`config.mk`:
```
export PLATFORM = asap7
export DESIGN_NAME = pipe_skid_latch
export DESIGN_NICKNAME = d
export VERILOG_FILES = /design/src/rtl/pipe_skid_latch.sv
export SDC_FILE = /design/constraint.sdc
export NUM_CORES = 1
export LEC_CHECK = 0
export BUFFER_PORTS_ARGS = -buffer_cell BUFx2_ASAP7_75t_R
export CAP_MARGIN = 20
export CORE_MARGIN = 1
export CORE_UTILIZATION = 50
export CORNER = WC
export DETAILED_ROUTE_END_ITERATION = 10
export PLACE_DENSITY_LB_ADDON = 0.3
export SYNTH_ARGS = -nofsm -noshare
export SYNTH_HDL_FRONTEND = slang
export SYNTH_SLANG_ARGS = --single-unit
```
`constraint.sdc`:
```
# times in ps, capacitances in fF
create_clock -name i_clock -period 560 [get_ports i_clock]
set_input_delay 140 -clock i_clock [delete_from_list [all_inputs] [get_ports i_clock]]
set_output_delay 140 -clock i_clock [all_outputs]
set_load 1 [all_outputs]
```
`src/rtl/pipe_skid_latch.sv`:
```
// Two-entry valid/ready pipeline stage with a registered skid slot.
// Handshake outputs decode from state only; stalls are counted saturating.
module pipe_skid_latch #(
    parameter int BUS_DATA = 8,
    parameter int STALL_W  = 16
) (
    input  logic                i_clock,
    input  logic                i_reset,
    input  logic                i_flush,
    input  logic [BUS_DATA-1:0] i_data,
    input  logic                i_valid,
    output logic                o_ready,
    output logic [BUS_DATA-1:0] o_data,
    output logic                o_valid,
    input  logic                i_ready,
    output logic [1:0]          o_count,
    output logic [STALL_W-1:0]  o_stall_cycles
);

    typedef enum logic [1:0] {
        EMPTY = 2'd0,
        ONE   = 2'd1,
        FULL  = 2'd2
    } state_t;

    state_t              state_q, state_d;
    logic [BUS_DATA-1:0] head_q, head_d;
    logic [BUS_DATA-1:0] skid_q, skid_d;
    logic [STALL_W-1:0]  stall_q, stall_d;
    logic                accept, take;

    assign o_valid        = (state_q != EMPTY);
    assign o_ready        = (state_q != FULL);
    assign o_data         = head_q;
    assign o_count        = state_q;
    assign o_stall_cycles = stall_q;

    assign accept = i_valid & o_ready;
    assign take   = o_valid & i_ready;

    always_comb begin
        state_d = state_q;
        head_d  = head_q;
        skid_d  = skid_q;
        stall_d = stall_q;

        if (o_valid && !i_ready && (stall_q != {STALL_W{1'b1}})) begin
            stall_d = stall_q + 1'b1;
        end

        unique case (state_q)
            EMPTY: begin
                if (accept) begin
                    state_d = ONE;
                    head_d  = i_data;
                end
            end
            ONE: begin
                if (accept && take) begin
                    head_d = i_data;
                end else if (accept) begin
                    state_d = FULL;
                    skid_d  = i_data;
                end else if (take) begin
                    state_d = EMPTY;
                end
            end
            FULL: begin
                if (take) begin
                    state_d = ONE;
                    head_d  = skid_q;
                end
            end
            default: state_d = EMPTY;
        endcase

        // Flush drops entries but leaves the stall statistic alone
        if (i_flush) begin
            state_d = EMPTY;
            head_d  = '0;
            skid_d  = '0;
        end
    end

    always_ff @(posedge i_clock) begin
        if (i_reset) begin
            state_q <= EMPTY;
            head_q  <= '0;
            skid_q  <= '0;
            stall_q <= '0;
        end else begin
            state_q <= state_d;
            head_q  <= head_d;
            skid_q  <= skid_d;
            stall_q <= stall_d;
        end
    end

endmodule

```
==> results.md, run 1 <==
- DR pass1 iterations: 3
- Number of vias in the routed layout: 1,706
- Starting Density: 52.7%
- Synth Register Bits: 34
- Final nets: 249
- Sinks on Clock Net: 34
- Maximum clock insertion buffer count: 2
- DPL Wire Length: 294 microns
- Final ANT Viol Nets: 0
- Gate Count Post-Synth: 204
- Final setup TNS: 0 ps
- Worst Setup Start Kind: flop
- Post-route insts no fill: 286
- Layout overhead on the synthesized area: 16.0%
- Resized cells post-CTS: 0
- Max Clk Rate: 2220 MHz
- Hold slack: 80.4 ps
- Finish-stage setup viols: 0
- Worst-path clk slew: 45 ps
- GR Util M2: 12.6%
- CTS tree: done
- Worst r2r src: o_stall_cycles[0]
- Fillers: 272
- Worst slew pin tran: 199 ps
- Routed vias/inst: 5.97
- Hold endpoint: o_stall_cycles[15]
- N_diodes: 0
- WHS Path Cells: 2
- Worst-path maximum fanout: 7
- Crit path DAT: 504 ps
- Minimum clock period: 451 ps
- CTS root buf: BUFx2
- Placer Congestion: 0.494
- Detailed Route WL: 398 microns
- Die height: 9.04 microns
- Slew Viols, Final: 0
- M4 Resource Use GR: 3.02%
- M3 usage: 11.8%
- Iteration-0 DRC count of the detailed router: 36
- Clock skew: 8.02 ps
- Yosys cell types: 25
- Setup CP Type: flop to flop
- Leak: 383 nW
- Number of I/O pins: 41
- DR WL/cell: 1.39 microns
- Die Wd: 9.04 microns
- Hold Buf Count CTS: 0
- Syn nets: 217
- Tcrit/Tclk final: 80.6%
- Die area: 81.7 sq um
- CTS Buf Count: 5
- PwrDens: 3630 nW/um^2
- Port Buffers: 40
- Final hold vios: 0
- Worst Hold Class: primary input to flop
- Reg-to-Reg End: o_stall_cycles[15]
- Global-route wire length before repair: 641 microns
- DP Cell Count: 279
- Reg2Reg Setup Slack: 109 ps
- DRC viols: 0
- Core Box Area: 47.0 sq um
- Ys Warns: 1
- VDD IR-drop max: 0.912 mV
- CP Data Required Time: 612 ps
- Largest net degree at the start of global routing: 19
- RSZ-0062 raised after global routing: no
- Gr busiest metal: M2
- H-tree levels: 2
- Crit end category: flop
- Sequential cell area fraction in the yosys report: 40.0%
- Cells on worst reg2reg path: 5
- Core Rows: 25
- Clk Latency, worst-skew pair: 76 ps
- Share of cells above drive strength 1: 39.4%
- Hold_sp: i_reset
- Max-Slew Margin vs Limit: 37.8%
- Post-synthesis cell area: 24.8 sq um
- Status: complete, no violations
- Total track usage: 6.25%
- Grt ovf: 0
- Postcts setup bufs: 0
- Mean area per synthesized cell: 0.122 sq um
- MaxCap Viol Count: 0
- Number of global-route vias before repair: 1,619
-- sequential cells by signal, indices dropped and copies added (netlist names) --
register,count
skid_q,8
o_stall_cycles,16
o_data,8
o_count,2
-- where the power goes --
part / switching (mW) / total, mW / internal [mW]
Clock: 0.0178 / 0.0367 / 0.0188
Combinational: 0.00442 / 0.00940 / 0.00470
Sequential: 0.000933 / 0.0584 / 0.0574
Total: 0.0232 / 0.104 / 0.0809
-- per-layer routing --
layer  vias up  wire length, microns
M1         728                     -
M6           0                     0
M2         868                   152
M7           -                     0
M4          33                    36
M5           0                    22
M3          77                   186
-- through the flow --
stage	worst slack, ps	power, mW	area (sq um)	utilization [%]
floorplan	121	0.0677	24.8	-
global placement	73.1	0.0702	28.0	59.5
detailed placement	71.0	0.0703	28.0	59.5
CTS	109	0.105	28.8	61.1
global route	96.7	0.107	28.8	61.1
finish	109	0.104	28.8	61.1
-- kinds of logic (layout without fill, tap and decap cells) --
family	count (synthesis)	in the layout	share of synthesized area (%)
XOR/XNOR	4	4	2.65
flip-flops	34	34	40.0
buffers and inverters	48	80	10.8
AND/OR/NAND/NOR	72	72	26.4
AO/OA/AOI/OAI	46	46	20.2
-- placed cells by master, fill, tap and decap left out, drive strengths merged, types with 6 or more instances in the layout --
cell type   n
AND3        9
OAI21       6
NAND2      24
AO21       10
NOR2       11
DFFHQN     34
OR4         8
OA211      17
OA21        8
INV        31
OR3        10
BUF        49
AND2        7
-- worst max-delay path, cell delays in order (launching register included) --
cell	delay (ps)
DFFHQNx1	124
OR4x1	76
OR3x2	71
OR4x2	88
OR3x1	52
AOI21x1	18
-- synthesized netlist by cell type (all sizes together) --
cell type,n,area [sq um]
OR3,10,0.904
OR2,2,0.175
AND3,9,0.802
OR4,8,0.860
AO22,2,0.262
OA21,8,0.816
OAI21,6,0.700
NAND2,24,2.10
AO21,10,0.889
BUF,17,1.33
DFFHQN,34,9.91
XNOR2,4,0.656
AND2,7,0.612
OR5,1,0.117
AOI21,3,0.350
OA211,17,1.98
NOR2,11,0.962
INV,31,1.36
-- area by class of cell --
type                            instances  area [sq um]  area share [%]
Clock buffer                            7         0.773            2.69
Sequential cell                        34          9.91            34.5
Multi-Input combinational cell        122          12.2            42.4
Inverter                               31          1.36            4.72
Timing Repair Buffer                   42          3.06            10.6
Tap cell                               50          1.46            5.07
-- how the worst max path moves through the flow --
stage,cells after the start,slack (ps),from,to
after floorplan,5,121,i_ready,o_stall_cycles[15]
after global placement,6,73,i_ready,o_stall_cycles[15]
after detailed placement,6,71,i_ready,o_stall_cycles[15]
after CTS,5,109,o_stall_cycles[0],o_stall_cycles[15]
after global routing,5,97,o_stall_cycles[0],o_stall_cycles[15]
final,5,109,o_stall_cycles[0],o_stall_cycles[15]
Note: power is estimated with default switching activity, not from simulation.
==> run 2: changes to the inputs <==
==> constraint.sdc (replaced) <==
# times in ps, capacitances in fF
create_clock -name i_clock -period 440 [get_ports i_clock]
set_input_delay 110 -clock i_clock [delete_from_list [all_inputs] [get_ports i_clock]]
set_output_delay 110 -clock i_clock [all_outputs]
set_load 1 [all_outputs]
==> results.md, run 2 (same netlist as run 1, synthesis figures left out) <==
- Setup CP Type: flop to primary output
- Crit end category: primary output
- Leak: 405 nW (+5.6%)
- PwrDens: 4430 nW/um^2 (+22%)
- DPL Wire Length: 312 microns (+6.3%)
- Global-route wire length before repair: 670 microns (+4.5%)
- MaxCap Viol Count: 0 (unchanged)
- Clock skew: 6.20 ps (-1.82 ps)
- Iteration-0 DRC count of the detailed router: 25 (-31%)
- Die Wd: 9.04 microns (unchanged)
- Core Box Area: 47.0 sq um (unchanged)
- M3 Wirelength: 196 microns (+5.4%)
- Starting Density: 52.7% (unchanged)
- Final hold vios: 0 (unchanged)
- Critical Path, Cell by Cell: BUFx3 -> AND2x4 -> INVx1 -> BUFx2
- Detailed Route WL: 412 microns (+3.5%)
- Port Buffers: 40 (unchanged)
- Die area: 81.7 sq um (unchanged)
- DRC viols: 0 (unchanged)
- Routed vias/inst: 5.89 (-1.3%)
- Slew Viols, Final: 0 (unchanged)
- DR pass1 iterations: 2 (-1)
- Worst-path maximum fanout: 14 (+7)
- Commonest non-fill, non-tap cell in the layout: BUFx2
- Placer Congestion: 0.500 (+1.2%)
- CP Data Required Time: 330 ps (-282 ps)
- Number of I/O pins: 41 (unchanged)
- Max reg flops: 16 (unchanged)
- DR WL/cell: 1.37 microns (-1.6%)
- N_diodes: 0 (unchanged)
- Crit path buffers/inverters: 3 (+3)
- Largest net degree at the start of global routing: 19 (unchanged)
- Most frequent cells in the layout: 60 x BUFx2, 34 x DFFHQNx1, 31 x INVx1
- Status: complete, no violations
- Placed inst area: 28.9 sq um (+3.4%)
- Storage cell area: 9.91 sq um (unchanged)
- Clk Latency, worst-skew pair: 76 ps (about the same)
- CTS tree: done
- Crit path DAT: 306 ps (-198 ps)
- Crit path max-delay family: buffers and inverters
- Layout overhead on the synthesized area: 20.4%
- Util after Layout: 63.5% (+2.3 points)
- Maximum clock insertion buffer count: 2 (unchanged)
- CTS Buf Count: 5 (unchanged)
- Worst Setup Start Kind: flop
- Finish-stage setup viols: 0 (unchanged)
- DP Cell Count: 292 (+4.7%)
- Tcrit/Tclk final: 94.5%
- Post-route insts no fill: 301 (+5.2%)
- Fin area: 29.8 sq um (+3.8%)
- Worst-path clk slew: 49 ps (+3 ps)
- Share of cells above drive strength 1: 43.0% (+3.6 points)
- Tot Pwr: 0.132 mW (+26%)
- RSZ-0062 raised after global routing: no
- Sinks on Clock Net: 34 (unchanged)
- M4 wire len: 35 microns (-2.8%)
- Worst slew pin tran: 169 ps (-29.6 ps)
- M2 wire length: 158 microns (+3.9%)
- Grt ovf: 0 (unchanged)
- Multi-input gate area: 12.2 sq um (+0.48%)
- Crit path max-delay cell type: DFFHQNx1
- Number of global-route vias before repair: 1,646 (+1.7%)
- Total track usage: 6.52% (+0.27 points)
- VDD IR-drop max: 1.17 mV (+29%)
- Max stage delay on crit path: 89 ps (-35 ps)
- Hold slack: 47.7 ps (-32.7 ps)
- Final ANT Viol Nets: 0 (unchanged)
- Setup ws final: 24.0 ps (-84.8 ps)
- Max-Slew Margin vs Limit: 47.1% (+9.2 points)
- Die height: 9.04 microns (unchanged)
- Core Rows: 25 (unchanged)
- Max Clk Rate: 2400 MHz
- CTS root buf: BUFx2
- Number of vias in the routed layout: 1,773 (+3.9%)
- Post-Place Worst Slack: 13.3 ps (-57.7 ps)
- Minimum clock period: 416 ps
- Fillers: 263 (-3.3%)
- Final setup TNS: 0 ps (unchanged)
- Worst Hold Class: primary input to flop
- H-tree levels: 2 (unchanged)
- Final nets: 263 (+5.6%)
[run 2: changes by cell type in the layout (fill, tap and decap cells not counted), sizes merged]
cell	change
BUF	+15
[run 2: metal layers]
layer / vias to the layer above / GRT usage [%] / part of all wire, %
M1: 757 / - / -
M2: 902 / 12.7 / 38
M3: 83 / 13.1 / 48
M4: 31 / 3.39 / 8.5
M5: 0 / 2.67 / 4.9
M6: 0 / 0 / 0
M7: - / 0 / 0
[run 2: layout make-up]
cell class / count / area share (%)
Multi-Input combinational cell: 122 / 41.0
Timing Repair Buffer: 56 / 13.8
Tap cell: 50 / 4.89
Sequential cell: 34 / 33.2
Inverter: 31 / 4.54
Clock buffer: 8 / 2.54
[run 2: final timing paths]
kind	from	end	slack (ps)	cells after the start
max	o_count[0]	o_ready	24	4
min	i_reset	o_stall_cycles[14]	48	2
max reg2reg	o_count[1]	o_stall_cycles[15]	25	6
min reg2reg	o_stall_cycles[15]	o_stall_cycles[15]	86	1
[run 2: report_power, final]
part | switching (mW) | leakage, nW | total, mW | internal (mW)
Sequential | 0.000757 | 86.6 | 0.0738 | 0.0730
Clock | 0.0237 | 11.8 | 0.0452 | 0.0214
Combinational | 0.00622 | 307 | 0.0131 | 0.00655
[run 2: timing repair]
item | 4_1_cts | 5_1_grt
gates resized for setup | 1 | 1
setup endpoints to repair | 1 | 1
setup buffers | 1 | 0
hold buffers | 0 | 0
